This run uses the ASAP7 PDK with modified .lib files. The gates' delay, capacitance and power values were changed, so the results differ from those of the original ASAP7. The other PDK files (.lef, .gds, wire RC) are unchanged.

===== config.mk =====
export PLATFORM = asap7
export DESIGN_NAME = prog_loader_flat
export DESIGN_NICKNAME = d
export VERILOG_FILES = /design/src/rtl/prog_loader_if.sv /design/src/rtl/prog_loader.sv /design/src/flat_wrapper.sv
export SDC_FILE = /design/constraint.sdc
export NUM_CORES = 1
export LEC_CHECK = 0
export BUFFER_PORTS_ARGS = -buffer_cell BUFx4_ASAP7_75t_R
export CORE_ASPECT_RATIO = 0.75
export CORE_UTILIZATION = 45
export CORNER = TC
export DETAILED_ROUTE_END_ITERATION = 6
export PLACE_DENSITY = 0.66
export REMOVE_ABC_BUFFERS = 1
export SETUP_SLACK_MARGIN = 30.0
export SLEW_MARGIN = 10
export SYNTH_ARGS = -nofsm -noshare
export SYNTH_HDL_FRONTEND = slang
export SYNTH_SLANG_ARGS = --single-unit
export TC_NLDM_LIB_FILES = /design/modified/asap7sc7p5t_AO_RVT_TT_nldm_211120.lib /design/modified/asap7sc7p5t_INVBUF_RVT_TT_nldm_220122.lib /design/modified/asap7sc7p5t_OA_RVT_TT_nldm_211120.lib /design/modified/asap7sc7p5t_SIMPLE_RVT_TT_nldm_211120.lib /design/modified/asap7sc7p5t_SEQ_RVT_TT_nldm_220123.lib

===== constraint.sdc =====
# times in ps, capacitances in fF
create_clock -name clk -period 387 [get_ports clk]
set_input_delay 58.05 -clock clk [delete_from_list [all_inputs] [get_ports clk]]
set_output_delay 58.05 -clock clk [all_outputs]
set_load 1 [all_outputs]

===== src/rtl/prog_loader_if.sv =====
// Byte-stream and memory-write bundle between the boot loader and its surroundings.
// The master side feeds bytes and observes the writes; the slave side is the loader itself.
interface prog_loader_if #(
    parameter int ADDR_W = 11,
    parameter int DATA_W = 16
) ();
    logic [7:0]        rx_data;
    logic              rx_valid;
    logic              rx_ready;
    logic              mem_wen;
    logic [ADDR_W-1:0] mem_addr;
    logic [DATA_W-1:0] mem_din;
    logic              cpu_reset;
    logic              done;
    logic              error;
    logic [ADDR_W:0]   words_loaded;

    modport master (
        output rx_data, rx_valid,
        input  rx_ready, mem_wen, mem_addr, mem_din, cpu_reset, done, error, words_loaded
    );

    modport slave (
        input  rx_data, rx_valid,
        output rx_ready, mem_wen, mem_addr, mem_din, cpu_reset, done, error, words_loaded
    );
endinterface


===== src/rtl/prog_loader.sv =====
// Boot-time loader: parses a SYNC/LEN/data/CHK byte frame and writes words into main memory,
// holding the CPU in reset until a frame with a good checksum has been stored.
module prog_loader #(
    parameter int         ADDR_W = 11,
    parameter int         DATA_W = 16,
    parameter int         DEPTH  = 2048,
    parameter logic [7:0] SYNC   = 8'hA5
) (
    input  logic          clk,
    input  logic          reset,
    prog_loader_if.slave  bus
);
    typedef enum logic [3:0] {
        IDLE, LEN_H, LEN_L, D_HI, D_LO, WRITE, CHECK, DONE, ERROR
    } state_t;

    localparam logic [16:0] DEPTH_L = 17'(DEPTH);

    state_t      state;
    logic [15:0] len;
    logic [7:0]  chk;
    logic        accept;
    logic [15:0] len_next;
    logic [16:0] words_next;

    assign accept     = bus.rx_valid && bus.rx_ready;
    assign len_next   = {len[15:8], bus.rx_data};
    assign words_next = 17'(bus.words_loaded) + 17'd1;

    // rx_ready is updated alongside every transition so it always reflects the state being entered
    always_ff @(posedge clk) begin
        if (reset) begin
            state            <= IDLE;
            len              <= '0;
            chk              <= '0;
            bus.rx_ready     <= 1'b0;
            bus.mem_wen      <= 1'b0;
            bus.mem_addr     <= '0;
            bus.mem_din      <= '0;
            bus.cpu_reset    <= 1'b1;
            bus.done         <= 1'b0;
            bus.error        <= 1'b0;
            bus.words_loaded <= '0;
        end else begin
            case (state)
                IDLE: begin
                    bus.rx_ready <= 1'b1;
                    if (accept && bus.rx_data == SYNC) begin
                        state <= LEN_H;
                        chk   <= '0;
                    end
                end
                LEN_H: begin
                    if (accept) begin
                        len[15:8] <= bus.rx_data;
                        chk       <= chk ^ bus.rx_data;
                        state     <= LEN_L;
                    end
                end
                LEN_L: begin
                    if (accept) begin
                        len <= len_next;
                        chk <= chk ^ bus.rx_data;
                        if (len_next == 16'd0 || {1'b0, len_next} > DEPTH_L) begin
                            state        <= ERROR;
                            bus.rx_ready <= 1'b0;
                            bus.error    <= 1'b1;
                        end else begin
                            state <= D_HI;
                        end
                    end
                end
                D_HI: begin
                    if (accept) begin
                        bus.mem_din[DATA_W-1 -: 8] <= bus.rx_data;
                        chk                        <= chk ^ bus.rx_data;
                        state                      <= D_LO;
                    end
                end
                D_LO: begin
                    if (accept) begin
                        bus.mem_din[7:0] <= bus.rx_data;
                        chk              <= chk ^ bus.rx_data;
                        state            <= WRITE;
                        bus.rx_ready     <= 1'b0;
                        bus.mem_wen      <= 1'b1;
                    end
                end
                WRITE: begin
                    bus.mem_wen      <= 1'b0;
                    bus.rx_ready     <= 1'b1;
                    bus.mem_addr     <= bus.mem_addr + 1'b1;
                    bus.words_loaded <= bus.words_loaded + 1'b1;
                    if (words_next == {1'b0, len}) begin
                        state <= CHECK;
                    end else begin
                        state <= D_HI;
                    end
                end
                CHECK: begin
                    if (accept) begin
                        bus.rx_ready <= 1'b0;
                        if (bus.rx_data == chk) begin
                            state         <= DONE;
                            bus.done      <= 1'b1;
                            bus.cpu_reset <= 1'b0;
                        end else begin
                            state     <= ERROR;
                            bus.error <= 1'b1;
                        end
                    end
                end
                DONE: begin
                    bus.rx_ready <= 1'b0;
                end
                ERROR: begin
                    bus.rx_ready <= 1'b0;
                end
                default: begin
                    state        <= IDLE;
                    bus.rx_ready <= 1'b0;
                    bus.mem_wen  <= 1'b0;
                end
            endcase
        end
    end
endmodule


===== src/flat_wrapper.sv =====
// flat-port wrapper written by rule: the top's interface ports become plain ports
module prog_loader_flat 
#(
    parameter int         ADDR_W = 11,
    parameter int         DATA_W = 16,
    parameter int         DEPTH  = 2048,
    parameter logic [7:0] SYNC   = 8'hA5
)
  (clk, reset, bus_rx_data, bus_rx_valid, bus_rx_ready, bus_mem_wen, bus_mem_addr, bus_mem_din, bus_cpu_reset, bus_done, bus_error, bus_words_loaded);
  prog_loader_if #(.ADDR_W(ADDR_W), .DATA_W(DATA_W)) bus_i ();
  input  logic clk;
  input  logic reset;
  input wire logic [$bits(bus_i.rx_data)-1:0] bus_rx_data;
  input wire logic [$bits(bus_i.rx_valid)-1:0] bus_rx_valid;
  output wire logic [$bits(bus_i.rx_ready)-1:0] bus_rx_ready;
  output wire logic [$bits(bus_i.mem_wen)-1:0] bus_mem_wen;
  output wire logic [$bits(bus_i.mem_addr)-1:0] bus_mem_addr;
  output wire logic [$bits(bus_i.mem_din)-1:0] bus_mem_din;
  output wire logic [$bits(bus_i.cpu_reset)-1:0] bus_cpu_reset;
  output wire logic [$bits(bus_i.done)-1:0] bus_done;
  output wire logic [$bits(bus_i.error)-1:0] bus_error;
  output wire logic [$bits(bus_i.words_loaded)-1:0] bus_words_loaded;
  assign bus_i.rx_data = bus_rx_data;
  assign bus_i.rx_valid = bus_rx_valid;
  assign bus_rx_ready = bus_i.rx_ready;
  assign bus_mem_wen = bus_i.mem_wen;
  assign bus_mem_addr = bus_i.mem_addr;
  assign bus_mem_din = bus_i.mem_din;
  assign bus_cpu_reset = bus_i.cpu_reset;
  assign bus_done = bus_i.done;
  assign bus_error = bus_i.error;
  assign bus_words_loaded = bus_i.words_loaded;
  prog_loader #(.ADDR_W(ADDR_W), .DATA_W(DATA_W), .DEPTH(DEPTH), .SYNC(SYNC)) u_core (.clk(clk), .reset(reset), .bus(bus_i));
endmodule

===== asap7_excerpts/config.mk =====
# From asap7/config.mk (excerpt)
# A value set with ?= is a default, which the design's own settings replace.
export DONT_USE_CELLS          = *x1p*_ASAP7* *xp*_ASAP7*
export DONT_USE_CELLS          += SDF* ICG*
export MIN_ROUTING_LAYER       ?= M2
export MIN_CLK_ROUTING_LAYER   ?= M4
export MAX_ROUTING_LAYER       ?= M7

===== asap7_excerpts/tech.lef =====
# From asap7/lef/asap7_tech_1x_201209.lef (excerpt)
LAYER M1
  TYPE ROUTING ;
  DIRECTION VERTICAL ;
  PITCH 0.036 ;
  WIDTH 0.018 ;
END M1
LAYER M2
  TYPE ROUTING ;
  DIRECTION HORIZONTAL ;
  WIDTH 0.018 ;
  PITCH 0.045 0.036 ;
END M2
LAYER M3
  TYPE ROUTING ;
  DIRECTION VERTICAL ;
  PITCH 0.036 ;
  WIDTH 0.018 ;
END M3
LAYER M4
  TYPE ROUTING ;
  DIRECTION HORIZONTAL ;
  PITCH 0.048 ;
  WIDTH 0.024 ;
END M4
LAYER M5
  TYPE ROUTING ;
  DIRECTION VERTICAL ;
  PITCH 0.048 ;
  WIDTH 0.024 ;
END M5
LAYER M6
  TYPE ROUTING ;
  DIRECTION HORIZONTAL ;
  PITCH 0.064 ;
  WIDTH 0.032 ;
END M6
LAYER M7
  TYPE ROUTING ;
  DIRECTION VERTICAL ;
  PITCH 0.064 ;
  WIDTH 0.032 ;
  TYPE ROUTING ;
  DIRECTION VERTICAL ;
END M7
# From asap7/lef/asap7sc7p5t_28_R_1x_220121a.lef (excerpt)
SITE asap7sc7p5t
  CLASS CORE ;
  SIZE 0.054 BY 0.270 ;
END asap7sc7p5t

===== asap7_excerpts/setRC.tcl =====
# From asap7/setRC.tcl (excerpt)
# kohm/um and fF/um, for estimates until the routed wires are extracted.
set_layer_rc -layer M2 -resistance 4.62311E-02 -capacitance 1.84542E-01
set_layer_rc -layer M3 -resistance 3.63251E-02 -capacitance 1.53955E-01
set_layer_rc -layer M4 -resistance 2.03083E-02 -capacitance 1.89434E-01
set_layer_rc -layer M5 -resistance 1.93005E-02 -capacitance 1.71593E-01
set_layer_rc -layer M6 -resistance 1.18619E-02 -capacitance 1.76146E-01
set_layer_rc -layer M7 -resistance 1.25311E-02 -capacitance 1.47030E-01
set_wire_rc -signal -resistance 3.23151E-02 -capacitance 1.73323E-01
set_wire_rc -clock -resistance 5.13971E-02 -capacitance 1.44549E-01

===== asap7_excerpts/modified/cells.lib =====
/* modified .lib (not the original values) */
/* Excerpt of the modified library that the flow read. It holds, for a selection of cell families,
   the type with the most total area after synthesis of run 1. Some cells of the worst setup path
   after synthesis of run 1 are included. Delay tables are given for some arcs of that path, cut to
   the rows and columns near its slews and loads. Where several tables fit an arc's edges, the
   slowest sets its delay; tables that set no delay on this path are left out. Further tables are
   examples, with their first few index points only. Units and nominal conditions, the same in each
   file, are given once. Everything else is left out. */
/* /design/modified/asap7sc7p5t_AO_RVT_TT_nldm_211120.lib (modified) */
library (asap7sc7p5t_AO_RVT_TT_nldm_211120) {
  delay_model : table_lookup;
  capacitive_load_unit (1,ff);
  leakage_power_unit : "1pW";
  time_unit : "1ps";
  voltage_unit : "1V";
  nom_voltage : 0.7;
  lu_table_template (delay_template_7x7_x1) {
    variable_1 : input_net_transition;
    variable_2 : total_output_net_capacitance;
  }
  cell (AO21x1_ASAP7_75t_R) {
    area : 0.08748;
    leakage_power () {
      value : 50.9599;
    }
    pin (Y) {
      direction : output;
      function : "(A1 * A2) + (B)";
      timing () {
        related_pin : "A2";
        timing_sense : positive_unate;
        timing_type : combinational;
        cell_rise (delay_template_7x7_x1) {
          index_1 ("20, 40, 80");
          index_2 ("0.72, 1.44");
          values ( \
            "14.8562, 17.154", \
            "17.6639, 20.0223", \
            "21.5514, 23.944" \
          );
        }
      }
    }
    pin (A1) {
      direction : input;
      capacitance : 0.483742;
    }
    pin (A2) {
      direction : input;
      capacitance : 0.495917;
    }
    pin (B) {
      direction : input;
      capacitance : 0.496541;
    }
  }
}
/* /design/modified/asap7sc7p5t_INVBUF_RVT_TT_nldm_220122.lib (modified) */
library (asap7sc7p5t_INVBUF_RVT_TT_nldm_211120) {
  lu_table_template (delay_template_7x7_x1) {
    variable_1 : input_net_transition;
    variable_2 : total_output_net_capacitance;
  }
  cell (BUFx2_ASAP7_75t_R) {
    area : 0.0729;
    leakage_power () {
      value : 90.0412;
    }
    pin (Y) {
      direction : output;
      function : "A";
    }
    pin (A) {
      direction : input;
      capacitance : 0.630449;
    }
  }
  cell (BUFx3_ASAP7_75t_R) {
    area : 0.08748;
    pin (Y) {
      direction : output;
      function : "A";
      timing () {
        related_pin : "A";
        timing_sense : positive_unate;
        timing_type : combinational;
        cell_fall (delay_template_7x7_x1) {
          index_1 ("10, 20, 40");
          index_2 ("2.88, 5.76, 11.52, 23.04");
          values ( \
            "17.0701, 20.1886, 25.7268, 36.2657", \
            "20.1162, 23.2174, 28.6152, 39.1443", \
            "25.3628, 28.5669, 34.1257, 44.5556" \
          );
        }
      }
    }
    pin (A) {
      direction : input;
      capacitance : 0.742916;
    }
  }
  cell (INVx1_ASAP7_75t_R) {
    area : 0.04374;
    leakage_power () {
      value : 41.9502;
    }
    pin (Y) {
      direction : output;
      function : "!A";
      timing () {
        related_pin : "A";
        timing_sense : negative_unate;
        timing_type : combinational;
        cell_rise (delay_template_7x7_x1) {
          index_1 ("5, 10, 20");
          index_2 ("0.72, 1.44, 2.88");
          values ( \
            "3.79893, 5.41269, 8.56653", \
            "4.78465, 6.38875, 9.5221", \
            "6.37626, 8.39773, 11.6405" \
          );
        }
      }
    }
    pin (A) {
      direction : input;
      capacitance : 0.595131;
    }
  }
}
/* /design/modified/asap7sc7p5t_OA_RVT_TT_nldm_211120.lib (modified) */
library (asap7sc7p5t_OA_RVT_TT_nldm_211120) {
  lu_table_template (delay_template_7x7_x1) {
    variable_1 : input_net_transition;
    variable_2 : total_output_net_capacitance;
  }
  power_lut_template (power_template_7x7_x1) {
    variable_1 : input_transition_time;
    variable_2 : total_output_net_capacitance;
  }
  cell (OA211x2_ASAP7_75t_R) {
    area : 0.11664;
    leakage_power () {
      value : 91.8987;
    }
    pin (Y) {
      direction : output;
      function : "(A1 * B * C) + (A2 * B * C)";
      internal_power () {
        related_pin : "C";
        when : "(!A1 * A2 * B)";
        rise_power (power_template_7x7_x1) {
          index_1 ("5, 10, 20");
          index_2 ("1.44, 2.88");
          values ( \
            "0.14961, 0.154524", \
            "0.148043, 0.153068", \
            "0.146927, 0.151566" \
          );
        }
      }
    }
    pin (A1) {
      direction : input;
      capacitance : 0.551544;
    }
    pin (A2) {
      direction : input;
      capacitance : 0.584106;
    }
    pin (B) {
      direction : input;
      capacitance : 0.445008;
    }
    pin (C) {
      direction : input;
      capacitance : 0.457033;
    }
  }
  cell (OA21x2_ASAP7_75t_R) {
    area : 0.10206;
    pin (Y) {
      direction : output;
      function : "(A1 * B) + (A2 * B)";
      timing () {
        related_pin : "B";
        timing_sense : positive_unate;
        timing_type : combinational;
        when : "(A1 * !A2)";
        cell_rise (delay_template_7x7_x1) {
          index_1 ("5, 10, 20");
          index_2 ("1.44, 2.88, 5.76");
          values ( \
            "11.7681, 13.7541, 17.1988", \
            "12.3895, 14.3746, 17.8268", \
            "13.6255, 15.6074, 19.0533" \
          );
        }
      }
    }
    pin (A1) {
      direction : input;
      capacitance : 0.626793;
    }
    pin (A2) {
      direction : input;
      capacitance : 0.660927;
    }
    pin (B) {
      direction : input;
      capacitance : 0.647099;
    }
  }
}
/* /design/modified/asap7sc7p5t_SIMPLE_RVT_TT_nldm_211120.lib (modified) */
library (asap7sc7p5t_SIMPLE_RVT_TT_nldm_211120) {
  lu_table_template (delay_template_7x7_x1) {
    variable_1 : input_net_transition;
    variable_2 : total_output_net_capacitance;
  }
  power_lut_template (power_template_7x7_x1) {
    variable_1 : input_transition_time;
    variable_2 : total_output_net_capacitance;
  }
  cell (AND3x1_ASAP7_75t_R) {
    area : 0.08748;
    leakage_power () {
      value : 68.5168;
    }
    pin (Y) {
      direction : output;
      function : "(A * B * C)";
    }
    pin (A) {
      direction : input;
      capacitance : 0.583857;
    }
    pin (B) {
      direction : input;
      capacitance : 0.547485;
    }
    pin (C) {
      direction : input;
      capacitance : 0.546767;
    }
  }
  cell (AND3x2_ASAP7_75t_R) {
    area : 0.10206;
    pin (Y) {
      direction : output;
      function : "(A * B * C)";
      timing () {
        related_pin : "C";
        timing_sense : positive_unate;
        timing_type : combinational;
        cell_rise (delay_template_7x7_x1) {
          index_1 ("5, 10");
          index_2 ("1.44, 2.88");
          values ( \
            "27.3339, 31.3758", \
            "28.2909, 32.3523" \
          );
        }
      }
    }
    pin (A) {
      direction : input;
      capacitance : 0.584553;
    }
    pin (B) {
      direction : input;
      capacitance : 0.545297;
    }
    pin (C) {
      direction : input;
      capacitance : 0.578273;
    }
  }
  cell (NAND2x1_ASAP7_75t_R) {
    area : 0.08748;
    leakage_power () {
      value : 37.4066;
    }
    pin (Y) {
      direction : output;
      function : "(!A) + (!B)";
      timing () {
        related_pin : "A";
        timing_sense : negative_unate;
        timing_type : combinational;
        cell_rise (delay_template_7x7_x1) {
          index_1 ("5, 10, 20");
          index_2 ("0.72, 1.44, 2.88");
          values ( \
            "6.84889, 8.80526, 12.621", \
            "7.98105, 10.0016, 13.8047", \
            "10.3955, 12.378, 16.2281" \
          );
        }
      }
      internal_power () {
        related_pin : "B";
        rise_power (power_template_7x7_x1) {
          index_1 ("5, 10, 20");
          index_2 ("0.72, 1.44, 2.88");
          values ( \
            "0.195834, 0.203624, 0.209934", \
            "0.18813, 0.194233, 0.201293", \
            "0.180508, 0.185152, 0.192187" \
          );
        }
      }
    }
    pin (A) {
      direction : input;
      capacitance : 0.831754;
    }
    pin (B) {
      direction : input;
      capacitance : 0.831878;
    }
  }
  cell (NOR2x1_ASAP7_75t_R) {
    area : 0.08748;
    leakage_power () {
      value : 53.3408;
    }
    pin (Y) {
      direction : output;
      function : "(!A * !B)";
      timing () {
        related_pin : "A";
        timing_sense : negative_unate;
        timing_type : combinational;
        cell_rise (delay_template_7x7_x1) {
          index_1 ("5, 10");
          index_2 ("0.72, 1.44");
          values ( \
            "5.7926, 7.54369", \
            "6.73104, 8.49596" \
          );
        }
      }
    }
    pin (A) {
      direction : input;
      capacitance : 1.14155;
    }
    pin (B) {
      direction : input;
      capacitance : 1.15959;
    }
  }
  cell (OR3x1_ASAP7_75t_R) {
    area : 0.08748;
    leakage_power () {
      value : 58.284;
    }
    pin (Y) {
      direction : output;
      function : "(A) + (B) + (C)";
    }
    pin (A) {
      direction : input;
      capacitance : 0.709811;
    }
    pin (B) {
      direction : input;
      capacitance : 0.663674;
    }
    pin (C) {
      direction : input;
      capacitance : 0.664018;
    }
  }
  cell (OR4x1_ASAP7_75t_R) {
    area : 0.10206;
    pin (Y) {
      direction : output;
      function : "(A) + (B) + (C) + (D)";
      timing () {
        related_pin : "B";
        timing_sense : positive_unate;
        timing_type : combinational;
        cell_fall (delay_template_7x7_x1) {
          index_1 ("10, 20, 40, 80");
          index_2 ("0.72, 1.44, 2.88, 5.76");
          values ( \
            "29.6984, 33.1246, 38.6644, 47.9353", \
            "31.5305, 34.9475, 40.4868, 49.7649", \
            "35.4286, 38.8341, 44.4074, 53.6752", \
            "41.4875, 45.0758, 50.8113, 60.3386" \
          );
        }
      }
    }
    pin (A) {
      direction : input;
      capacitance : 0.71541;
    }
    pin (B) {
      direction : input;
      capacitance : 0.662226;
    }
    pin (C) {
      direction : input;
      capacitance : 0.657332;
    }
    pin (D) {
      direction : input;
      capacitance : 0.680678;
    }
  }
  cell (XNOR2x2_ASAP7_75t_R) {
    area : 0.16038;
    leakage_power () {
      value : 108.807;
    }
    pin (Y) {
      direction : output;
      function : "(A * B) + (!A * !B)";
      timing () {
        related_pin : "A";
        timing_sense : negative_unate;
        timing_type : combinational;
        when : "!B";
        cell_rise (delay_template_7x7_x1) {
          index_1 ("10, 20, 40");
          index_2 ("1.44, 2.88");
          values ( \
            "30.276, 33.5852", \
            "32.8098, 36.1155", \
            "36.9053, 40.2208" \
          );
        }
      }
    }
    pin (A) {
      direction : input;
      capacitance : 1.17691;
    }
    pin (B) {
      direction : input;
      capacitance : 1.13782;
    }
  }
}
/* /design/modified/asap7sc7p5t_SEQ_RVT_TT_nldm_220123.lib (modified) */
library (asap7sc7p5t_SEQ_RVT_TT_nldm_220123) {
  lu_table_template (delay_template_7x7) {
    variable_1 : input_net_transition;
    variable_2 : total_output_net_capacitance;
  }
  power_lut_template (passive_power_template_7x1) {
    variable_1 : input_transition_time;
  }
  cell (DFFHQNx1_ASAP7_75t_R) {
    area : 0.2916;
    leakage_power () {
      value : 117.166;
    }
    pin (QN) {
      direction : output;
      function : "IQN";
      timing () {
        related_pin : "CLK";
        timing_sense : non_unate;
        timing_type : rising_edge;
        cell_fall (delay_template_7x7) {
          index_1 ("5, 10");
          index_2 ("2.88, 5.76");
          values ( \
            "57.1766, 69.2301", \
            "58.8626, 70.9165" \
          );
        }
      }
    }
    pin (CLK) {
      direction : input;
      capacitance : 0.536452;
      internal_power () {
        when : "(!D * !QN)";
        fall_power (passive_power_template_7x1) {
          index_1 ("5, 10, 20");
          values ( \
            "0.591052, 0.587517, 0.581441" \
          );
        }
      }
    }
    pin (D) {
      direction : input;
      capacitance : 0.631469;
    }
    ff (IQN,IQNN) {
      clocked_on : "CLK";
      next_state : "!D";
    }
  }
}

Results with the modified .lib:
**The excerpt's cells in the synthesized netlist of run 1**

Cells by type:

| library cell | count | area (um^2) |
|---|---|---|
| DFFHQNx1 | 72 | 20.995 |
| OA211x2 | 40 | 4.666 |
| NAND2x1 | 48 | 4.199 |
| XNOR2x2 | 24 | 3.849 |
| AND3x1 | 29 | 2.537 |
| INVx1 | 57 | 2.493 |
| OA21x2 | 20 | 2.041 |
| OR3x1 | 21 | 1.837 |
| BUFx2 | 25 | 1.822 |
| NOR2x1 | 13 | 1.137 |
| OR4x1 | 11 | 1.123 |
| AO21x1 | 11 | 0.962 |
| BUFx3 | 3 | 0.262 |
| AND3x2 | 1 | 0.102 |
| other types (15) | 68 | 8.106 |
| all cells | 443 | 56.133 |

**Slew, load and delay along the worst setup path after synthesis of run 1**

Ideal clock, no wire load.

- Kind: reg2reg
- Clock arrival at the launching flip-flop: 0.0 ps

Arcs:

| library cell | arc | edges | input transition (ps) | load capacitance (fF) | arc delay (ps) | output arrival (ps) |
|---|---|---|---|---|---|---|
| DFFHQNx1 | CLK to QN | rise to fall | 0.0 | 5.05 | 64.6 | 64.6 |
| OR4x1 | B to Y | fall to fall | 47.2 | 0.74 | 36.6 | 101.2 |
| BUFx3 | A to Y | fall to fall | 12.3 | 6.77 | 21.9 | 123.1 |
| OR4x1 | B to Y | fall to fall | 16.3 | 2.92 | 39.9 | 163.0 |
| XNOR2x2 | A to Y | fall to rise | 24.6 | 0.65 | 31.9 | 194.9 |
| OA21x2 | B to Y | rise to rise | 9.4 | 0.50 | 11.0 | 205.9 |
| AND5x1 | E to Y | rise to rise | 4.5 | 1.66 | 42.0 | 247.9 |
| AO21x1 | A2 to Y | rise to rise | 23.6 | 0.58 | 14.9 | 262.9 |
| AND3x2 | C to Y | rise to rise | 7.1 | 0.63 | 25.5 | 288.3 |

- Arrival time: 288.3 ps
- Required time: 367.5 ps
- Slack: 79.2 ps

Results with the modified .lib:
==> results.md, run 1 <==
- Status: complete, no violations
- Row count: 35
- Layout cell share with drive strength beyond 1: 0.385
- Htree depth: 3
- Fill count: between 600 and 700
- CTS clk-pin slew, worst paths: around 22 ps
- Final setup vio count: 0
- Global-route wire length before repair: about 1800 um
- Max incr delay on CP: 79 ps
- Slowest CP cell: DFFHQNx1
- TritonCTS clock tree: done
- Inserted Diodes: 0
- Pin count of the biggest net entering global routing: 42
- Final Wtd Congestion: ~0.55
- Fin util: 0.527
- Global Route Usage Sum: 0.0793
- Die ar.: 174 um2
- Die X: 14.9 um
- Count of cell types in the netlist: 29
- Mapped Area: ~56 um2
- Leakage power: ~0.038 uW
- Vias per inst: roughly 7.1
- Grt total ovfl: 0
- Synth warn: 1
- Starting Density: 0.462
- First DRT Iteration DRCs: between 100 and 150
- Maximum vdd drop: 2.64 mV
- Minimum clock period: 332 ps
- Post-Syn Instances: approximately 440
- Worst EP required: 429 ps
- Global Route M4 Usage: 0.0333
- First-pass detailed-route iteration total: 4
- P per Cell Area: roughly 10000 mW/mm2
- Area delta synth->final: 14.1%
- Busiest grt layer: M2
- Core footprint: roughly 120 um2
- Synthesized area per cell: roughly 0.13 um2
- Largest area contributor in the netlist: DFFHQNx1
- Drt total wl: roughly 1100 um
- Post-route DRC: 0
- CP Cell Sequence: OR4x1 > OR4x1 > XNOR2x2 > OA21x2 > AND5x1 > AO21x1 > AND3x2
- CP arrival: approximately 370 ps
- PostCTS Resize Cnt: 0
- ANT nets after route: 0
- CTS root buf: BUFx4
- Final net count: about 500
- RSZ-0062 raised after global routing: no
- Crit path max fanout: 8
- M2 Usage GRT: 0.196
- Sequential share of the synthesized area: 0.374
- CP startpoint kind: flip-flop
- TritonCTS Sinks: 72
- Setup CP Type: reg2reg
- Max-slew violations: 0
- Max_slew headroom: 0.510
- Worst Tran Pin Value: between 150 and 200 ps
- FMAX: about 3000 MHz
- M2 wire length: about 470 um
- Worst Clk Skew: about 4.0 ps
- Top cell type's share of synthesized area: 0.374
- Port Buffers: 54
- Part of the cycle the worst path needs: 0.858
- Routed via count: ~4000
- Post-DP HPWL: around 770 um
- Clock Latency Late Sink: 55 ps
- M4 WL: 114 um
- DIE HEIGHT: between 10 and 15 um
- Crit. End Element: flip-flop
- Total CTS buffers: 9
- Setup TNS: 0 ps
- Total power: 637 uW
- # IOs: 55
- M3 usage: 0.139
- Post-synthesis register bit count: between 70 and 80
- # hold bufs at CTS: 0
- Number of global-route vias before repair: roughly 3700
- Final Hold Viols: 0
- M3 wire length: 477 um
- Worst Hold Class: in2reg
- Max Cap Viol: 0
- Clock tree buffer depth: 2
- Mean routed wirelength per cell: 1.95 um
- Cell mode on critical path: OR4x1
- Ranking of synthesized cells by area: DFFHQNx1 (37%), OA211x2 (8.3%), NAND2x1 (7.5%)
- Postcts setup bufs: 0
-- final timing paths --
kind / startpoint / cells past startpoint / slack, ps / end
hold reg to reg: u_core.bus.error / 1 / 47 / u_core.bus.error
hold / removal: reset / 2 / 15 / u_core.bus.error
setup / recovery: u_core.bus.words_loaded[2] / 7 / 55 / u_core.state[2]
setup reg to reg: u_core.bus.words_loaded[2] / 7 / 55 / u_core.state[2]
-- registers in the layout (all words and copies together), names as in the netlist --
name / cells
u_core.bus.words_loaded: 12
u_core.len: 16
u_core.bus.rx_ready: 1
u_core.bus.error: 1
u_core.bus.mem_din: 16
u_core.state: 4
u_core.bus.mem_wen: 1
u_core.bus.done: 1
u_core.chk: 8
u_core.bus.cpu_reset: 1
u_core.bus.mem_addr: 11
-- logic make-up (layout without fill, tap and decap cells) --
group	count (synthesis)	count (layout)	synth area share
simple gates	159	159	0.262
flops	72	72	0.374
xor+xnor	35	35	0.100
buf+inv	86	134	0.0826
compound gates	91	91	0.181
-- per-layer routing --
metal	vias to the layer above	share of wire
M1	1585	-
M2	2098	0.43
M3	268	0.44
M4	46	0.10
M5	0	0.025
M6	0	0
M7	-	0
-- worst max-delay path, delay by kind of cell, from the launching register on --
family / cells / cell delay, ps
simple gates: 4 / 179
compound gates: 2 / 27
flops: 1 / 79
xor+xnor: 1 / 33
-- report_power, final --
part           total (uW)  internal [uW]  switching, uW
combinational         212           95.7            116
sequential            290            268           22.0
clock                 135           39.6           95.8
-- cells in the mapped netlist --
cell type	count
OA21x2	20
NOR3x1	3
AOI22x1	2
OAI21x1	9
AOI21x1	7
OR3x1	21
AND4x1	7
AO32x1	1
OR2x2	3
NOR2x1	13
AND3x1	29
INVx1	57
XNOR2x1	1
AO21x1	11
OA211x2	40
AOI221x1	1
OR5x1	6
AND2x4	1
AND2x2	13
AND3x2	1
BUFx2	25
NAND2x1	48
DFFHQNx1	72
INVx2	1
XOR2x2	10
AND5x1	3
XNOR2x2	24
BUFx3	3
OR4x1	11
-- area by class of cell --
cell class                      count  area (um2)  area share
Sequential cell                    72        21.0       0.328
Tap cell                           70        2.04      0.0319
Clock inverter                      6       0.802      0.0125
Clock buffer                       10        1.09      0.0171
Multi-Input combinational cell    285        30.5       0.476
Inverter                           58        2.55      0.0399
Timing Repair Buffer               60        6.04      0.0943
-- stage by stage --
step	worst slack [ps]	hold WS (ps)	cells	area (um2)
6_report	54.9	15.4	561	64.0
4_1_cts	56.8	14.5	561	64.0
3_5_place_dp	56.0	47.5	545	62.1
5_1_grt	49.1	13.1	561	64.0
3_3_place_gp	59.7	46.8	545	62.1
2_1_floorplan	49.1	45.2	415	54.0
-- cells in the final DEF, fill, tap and decap left out, types with 2 or more instances in the layout --
master,synthesis,layout
AOI22x1,2,2
OA21x2,20,20
OAI21x1,9,9
BUFx4,0,63
AND3x1,29,29
INVx4,0,2
AO21x1,11,11
INVx6,0,2
XOR2x2,10,10
OA211x2,40,40
BUFx3,3,6
AND2x2,13,13
DFFHQNx1,72,72
AOI21x1,7,7
OR3x1,21,21
AND4x1,7,7
NOR2x1,13,13
NOR3x1,3,3
XNOR2x2,24,24
OR4x1,11,11
OR5x1,6,6
NAND2x1,48,48
OR2x2,3,3
INVx1,57,57
AND5x1,3,3
No activity file was read; power rests on OpenSTA's default activity.
==> run 2: changes to the inputs <==
--- a/config.mk
+++ b/config.mk
@@ -11,6 +11,7 @@
 export CORNER = TC
 export DETAILED_ROUTE_END_ITERATION = 6
 export PLACE_DENSITY = 0.66
+export RECOVER_POWER = 50
 export REMOVE_ABC_BUFFERS = 1
 export SETUP_SLACK_MARGIN = 30.0
 export SLEW_MARGIN = 10
==> constraint.sdc (replaced) <==
# times in ps, capacitances in fF
create_clock -name clk -period 387 [get_ports clk]
set_input_delay 58.05 -clock clk [delete_from_list [all_inputs] [get_ports clk]]
set_output_delay 58.05 -clock clk [all_outputs]
set_load 2 [all_outputs]
Results with the modified .lib:
==> run 2 against run 1 <==
Total power increased by 0.23%. Global-route usage is the same. Clock power hardly changed. Via count is 0.15% lower. Combinational power hardly changed. Largest power group unchanged. Cell count stayed put. Routed wire length did not move. Register-to-register slack about the same. Cell area barely moved. Critical path type unchanged.
==> results.md, run 2 (synthesis results as in run 1) <==
- Global Route Usage Sum: 0.0793 (unchanged)
- Clock share of power: 0.212 (about the same)
- TritonCTS clock tree: done
- Worst EP required: 429 ps (about the same)
- Global-route wire length before repair: 1790 um (unchanged)
- Hold slack: 15.4 ps (-0.00980 ps)
- CP arrival: 374 ps (about the same)
- Vias per inst: 7.11 (-0.15%)
- Combinational Power Share: 0.334 (+0.002)
- Mean routed wirelength per cell: 1.95 um (unchanged)
- Top flop regs: u_core.bus.mem_din (16), u_core.len (16), u_core.bus.words_loaded (12)
- Grt total ovfl: 0 (unchanged)
- Inserted Diodes: 0 (unchanged)
- R2R Path End: u_core.state[2]
- Final Hold Viols: 0 (unchanged)
- Row count: 35 (unchanged)
- Maximum vdd drop: 2.63 mV (about the same)
- Max_slew headroom: 0.510 (about the same)
- Placed cell count: 545 (unchanged)
- Worst Clk Skew: 3.97 ps (-0.0129 ps)
- Most common cell after layout, fill and taps aside: DFFHQNx1
- Pin count of the biggest net entering global routing: 42 (unchanged)
- Total CTS buffers: 9 (unchanged)
- Fraction of power spent switching nets: 0.369 (+0.00226)
- DIE HEIGHT: 11.7 um (unchanged)
- Final net count: 497 (unchanged)
- Worst Tran Pin Value: 157 ps (+0.000168 ps)
- Starting Density: 0.462 (unchanged)
- Clock tree buffer depth: 2 (unchanged)
- Status: complete, no violations
- Crit path max fanout: 8 (unchanged)
- Die X: 14.9 um (unchanged)
- Total power: 639 uW (+0.23%)
- Routed via count: 3991 (-0.15%)
- Sw Pwr: 236 uW (+0.85%)
- Final setup vio count: 0 (unchanged)
- Max-slew violations: 0 (unchanged)
- Core footprint: 121 um2 (unchanged)
- P per Cell Area: 9990 mW/mm2 (+0.30%)
- Layout cell share with drive strength beyond 1: 0.383 (-0.00204)
- Postcts setup bufs: 0 (unchanged)
- Final cell count without fillers: 561 (unchanged)
- FMAX: 3010 MHz (about the same)
- Setup TNS: 0 ps (unchanged)
- Hold path start: reset
- Worst reg2reg path depth: 7 (unchanged)
- PostCTS Resize Cnt: 0 (unchanged)
- Fill count: 637 (+0.47%)
- Post-route DRC: 0 (unchanged)
- First-pass detailed-route iteration total: 4 (unchanged)
- Seq pwr share: 0.454 (-0.002)
- Area after DPL: 62.1 um2 (unchanged)
- Part of the cycle the worst path needs: 0.858 (about the same)
- Port Buffers: 54 (unchanged)
- Hold Path Stages: 2 (unchanged)
- Htree depth: 3 (unchanged)
- Area delta synth->final: 14.0% (about the same)
- CP startpoint kind: flip-flop
- TritonCTS Sinks: 72 (unchanged)
- Max Cap Viol: 0 (unchanged)
- Final Wtd Congestion: 0.550 (unchanged)
- Commonest non-fill, non-tap cells in the layout: DFFHQNx1 (72), BUFx4 (63), INVx1 (58), NAND2x1 (48), OA211x2 (40)
- Minimum clock period: 332 ps (-0.0159 ps)
- Die ar.: 174 um2 (unchanged)
- Crit. End Element: flip-flop
- Post-route cell area: 64.0 um2 (about the same)
- Hold path endpoint: u_core.bus.error
- # hold bufs at CTS: 0 (unchanged)
- CTS root buf: BUFx4
- CTS clk-pin slew, worst paths: 22 ps (about the same)
- Post-DP HPWL: 771 um (unchanged)
- First DRT Iteration DRCs: 106 (unchanged)
- Drt total wl: 1090 um (unchanged)
- ANT nets after route: 0 (unchanged)
- Worst Hold Class: in2reg
- Int Power: 403 uW (-0.13%)
- Setup CP Type: reg2reg
- # IOs: 55 (unchanged)
- Clock Latency Late Sink: 55 ps (about the same)
- Leakage power: 0.0375 uW (-0.25%)
- RSZ-0062 raised after global routing: no
- Number of global-route vias before repair: 3679 (unchanged)
- Worst r2r src: u_core.bus.words_loaded[2]
- Reg2reg setup slack: 55 ps (about the same)
## run 2: cell types whose count changed in the layout (fill, tap and decap cells not counted)
cell	before	now
BUFx2	0	2
BUFx3	6	4
INVx1	57	58
INVx2	1	0
## run 2: cell type report
type                            instances  area [um2]  area share
Timing Repair Buffer                   60        6.01      0.0939
Clock inverter                          6       0.802      0.0125
Multi-Input combinational cell        285        30.5       0.477
Tap cell                               70        2.04      0.0319
Inverter                               58        2.54      0.0397
Clock buffer                           10        1.09      0.0171
Sequential cell                        72        21.0       0.328
## run 2: worst max-delay path: stages, from the launching register on
cell      delay [ps]
DFFHQNx1          79
OR4x1             62
OR4x1             47
XNOR2x2           33
OA21x2            11
AND5x1            44
AO21x1            16
AND3x2            26
## run 2: layer usage
metal / global-route usage / wire length, um / share of wire / up-vias
M3: 0.139 / 478 / 0.44 / 269
M7: 0 / 0 / 0 / -
M6: 0 / 0 / 0 / 0
M1: - / - / - / 1585
M2: 0.196 / 472 / 0.43 / 2097
M5: 0.0205 / 27 / 0.025 / 0
M4: 0.0333 / 115 / 0.11 / 40
## run 2: how the worst max path moves through the flow
stage | start | endpoint
floorplan | u_core.state[1] | u_core.bus.mem_addr[10]
global route | u_core.bus.words_loaded[2] | u_core.state[2]
finish | u_core.bus.words_loaded[2] | u_core.state[2]
global placement | u_core.bus.words_loaded[2] | u_core.state[2]
detailed placement | u_core.bus.words_loaded[2] | u_core.state[2]
CTS | u_core.bus.words_loaded[2] | u_core.state[2]
## run 2: stage by stage
stage                     setup slack [ps]   util
final                                 54.9  0.527
after floorplan                       49.1      -
after global routing                  49.1  0.527
after CTS                             56.8  0.527
after detailed placement              56.0  0.512
after global placement                59.7  0.512
## run 2: power by group through the flow
stage | sequential [uW] | clock [uW] | combinational, uW
2_1_floorplan | 306 | 0 | 167
3_3_place_gp | 300 | 0 | 211
3_5_place_dp | 300 | 0 | 212
4_1_cts | 290 | 139 | 213
5_1_grt | 291 | 146 | 224
6_report | 290 | 135 | 213
==> run 3: changes to the inputs <==
--- a/config.mk
+++ b/config.mk
@@ -10,7 +10,7 @@
 export CORE_UTILIZATION = 45
 export CORNER = TC
 export DETAILED_ROUTE_END_ITERATION = 6
-export PLACE_DENSITY = 0.66
+export PLACE_DENSITY = 0.78
 export RECOVER_POWER = 50
 export REMOVE_ABC_BUFFERS = 1
 export SETUP_SLACK_MARGIN = 30.0
Results with the modified .lib:
==> run 3 against run 2 <==
Register-to-register slack got worse by 2 ps. Sequential share of layout area down 0.24 points. Sequential cell count is the same. Largest power group unchanged. Clock skew rose by 0.56 ps. Routed wire length is 0.46% lower. Via count grew 0.93%. Cell area increased by 0.73%. First-iteration DRC count up 21%.
==> results.md, run 3 (synthesis results as in run 1) <==
- Vias per inst: 7.17 (+0.75%)
- Worst Tran Pin Value: 165 ps (+7.65 ps)
- Maximum vdd drop: 2.76 mV (+4.8%)
- TritonCTS Sinks: 72 (unchanged)
- Clock tree buffer depth: 2 (unchanged)
- Drt total wl: 1090 um (-0.46%)
- Minimum clock period: 334 ps (+1.97 ps)
- Postcts setup bufs: 0 (unchanged)
- Status: complete, no violations
- Worst reg2reg path depth: 7 (unchanged)
- Final setup vio count: 0 (unchanged)
- # hold bufs at CTS: 0 (unchanged)
- Final Wtd Congestion: 0.569 (+3.5%)
- Commonest non-fill, non-tap cells in the layout: DFFHQNx1 (72), BUFx4 (63), INVx1 (59), NAND2x1 (48), OA211x2 (40)
- Global Route Usage Sum: 0.0768 (-0.00256)
- M3 usage: 0.135 (-0.00373)
- Mean routed wirelength per cell: 1.94 um (-0.63%)
- Global-route wire length before repair: 1750 um (-2.1%)
- Worst Clk Skew: 4.53 ps (+0.559 ps)
- CP arrival: 375 ps (about the same)
- Area after DPL: 62.2 um2 (+0.14%)
- Leakage power: 0.0375 uW (about the same)
- CTS root buf: BUFx4
- Worst Hold Class: in2reg
- Inserted Diodes: 0 (unchanged)
- Crit path max fanout: 8 (unchanged)
- Max_slew headroom: 0.486 (-0.0239)
- Worst r2r src: u_core.bus.words_loaded[2]
- Port Buffers: 54 (unchanged)
- Clock Latency Late Sink: 55 ps (about the same)
- Starting Density: 0.462 (unchanged)
- Die X: 14.9 um (unchanged)
- Htree depth: 3 (unchanged)
- # IOs: 55 (unchanged)
- Part of the cycle the worst path needs: 0.863 (+0.00508)
- Max-slew violations: 0 (unchanged)
- Most common cell after layout, fill and taps aside: DFFHQNx1
- Layout cell share with drive strength beyond 1: 0.382 (-0.000778)
- Final Hold Viols: 0 (unchanged)
- Crit. End Element: flip-flop
- Post-route DRC: 0 (unchanged)
- Routed via count: 4028 (+0.93%)
- Hold Path Stages: 2 (unchanged)
- Post-route cell area: 64.4 um2 (+0.73%)
- Top flop regs: u_core.bus.mem_din (16), u_core.len (16), u_core.bus.words_loaded (12)
- Number of global-route vias before repair: 3694 (+0.41%)
- Global Route M4 Usage: 0.0328 (-0.000450)
- Total CTS buffers: 9 (unchanged)
- Placed cell count: 546 (+0.18%)
- FMAX: 2990 MHz (-0.59%)
- Core footprint: 121 um2 (unchanged)
- Grt total ovfl: 0 (unchanged)
- P per Cell Area: 9890 mW/mm2 (-0.93%)
- CTS clk-pin slew, worst paths: 21 ps (about the same)
- PostCTS Resize Cnt: 0 (unchanged)
- Area delta synth->final: 14.8%
- CP startpoint kind: flip-flop
- Pin count of the biggest net entering global routing: 42 (unchanged)
- Row count: 35 (unchanged)
- DIE HEIGHT: 11.7 um (unchanged)
- Busiest grt layer: M2
- Worst EP required: 428 ps (about the same)
- RSZ-0062 raised after global routing: no
- Reg2reg setup slack: 53 ps (-2 ps)
- Post-DP HPWL: 771 um (about the same)
- Die ar.: 174 um2 (unchanged)
- First DRT Iteration DRCs: 128 (+21%)
- Final net count: 498 (+0.20%)
- R2R Path End: u_core.state[2]
- Setup CP Type: reg2reg
- Setup TNS: 0 ps (unchanged)
- Total power: 638 uW (-0.21%)
- TritonCTS clock tree: done
- Hold path endpoint: u_core.bus.done
- ANT nets after route: 0 (unchanged)
- Max Cap Viol: 0 (unchanged)
- Hold path start: reset
- M2 Usage GRT: 0.190 (-0.00543)
- First-pass detailed-route iteration total: 4 (unchanged)
- Final cell count without fillers: 562 (+0.18%)
-- run 3: critical path, cell delays in order (launching register included) --
cell,delay (ps)
DFFHQNx1,79
OR4x1,63
OR4x1,48
XNOR2x2,33
OA21x2,11
AND5x1,44
AO21x1,16
AND3x2,26
-- run 3: worst max path at each step --
stage / from / to / slack (ps) / cells after the start
after floorplan: u_core.state[1] / u_core.bus.mem_addr[10] / 49 / 7
after global placement: u_core.bus.words_loaded[2] / u_core.state[2] / 61 / 7
after detailed placement: u_core.bus.words_loaded[2] / u_core.state[2] / 54 / 7
after CTS: u_core.bus.words_loaded[2] / u_core.state[2] / 54 / 7
after global routing: u_core.bus.words_loaded[2] / u_core.state[2] / 47 / 7
final: u_core.bus.words_loaded[2] / u_core.state[2] / 53 / 7
-- run 3: metal layers --
metal / wire (um) / vias up
M4: 128 / 32
M3: 487 / 271
M7: 0 / -
M2: 449 / 2139
M5: 24 / 0
M6: 0 / 0
M1: - / 1586
-- run 3: layout make-up --
type | count | area, um2
Sequential cell | 72 | 21.0
Timing Repair Buffer | 61 | 6.09
Multi-Input combinational cell | 285 | 30.5
Tap cell | 70 | 2.04
Clock inverter | 6 | 1.18
Clock buffer | 10 | 1.09
Fill cell | 605 | 57.0
Inverter | 58 | 2.54
-- run 3: stage by stage --
stage | util | worst slack [ps] | hold WS [ps]
after global placement | 0.512 | 60.7 | 46.9
after CTS | 0.531 | 53.7 | 14.9
after detailed placement | 0.512 | 53.9 | 47.3
after floorplan | - | 49.1 | 45.2
after global routing | 0.531 | 47.0 | 13.4
final | 0.531 | 52.9 | 16.0
-- run 3: power by group --
| part | switching, uW | internal [uW] | total (uW) |
|---|---|---|---|
| Clock | 94.8 | 39.3 | 134 |
| Sequential | 22.0 | 268 | 290 |
| Combinational | 118 | 95.4 | 213 |
| Total | 234 | 403 | 638 |
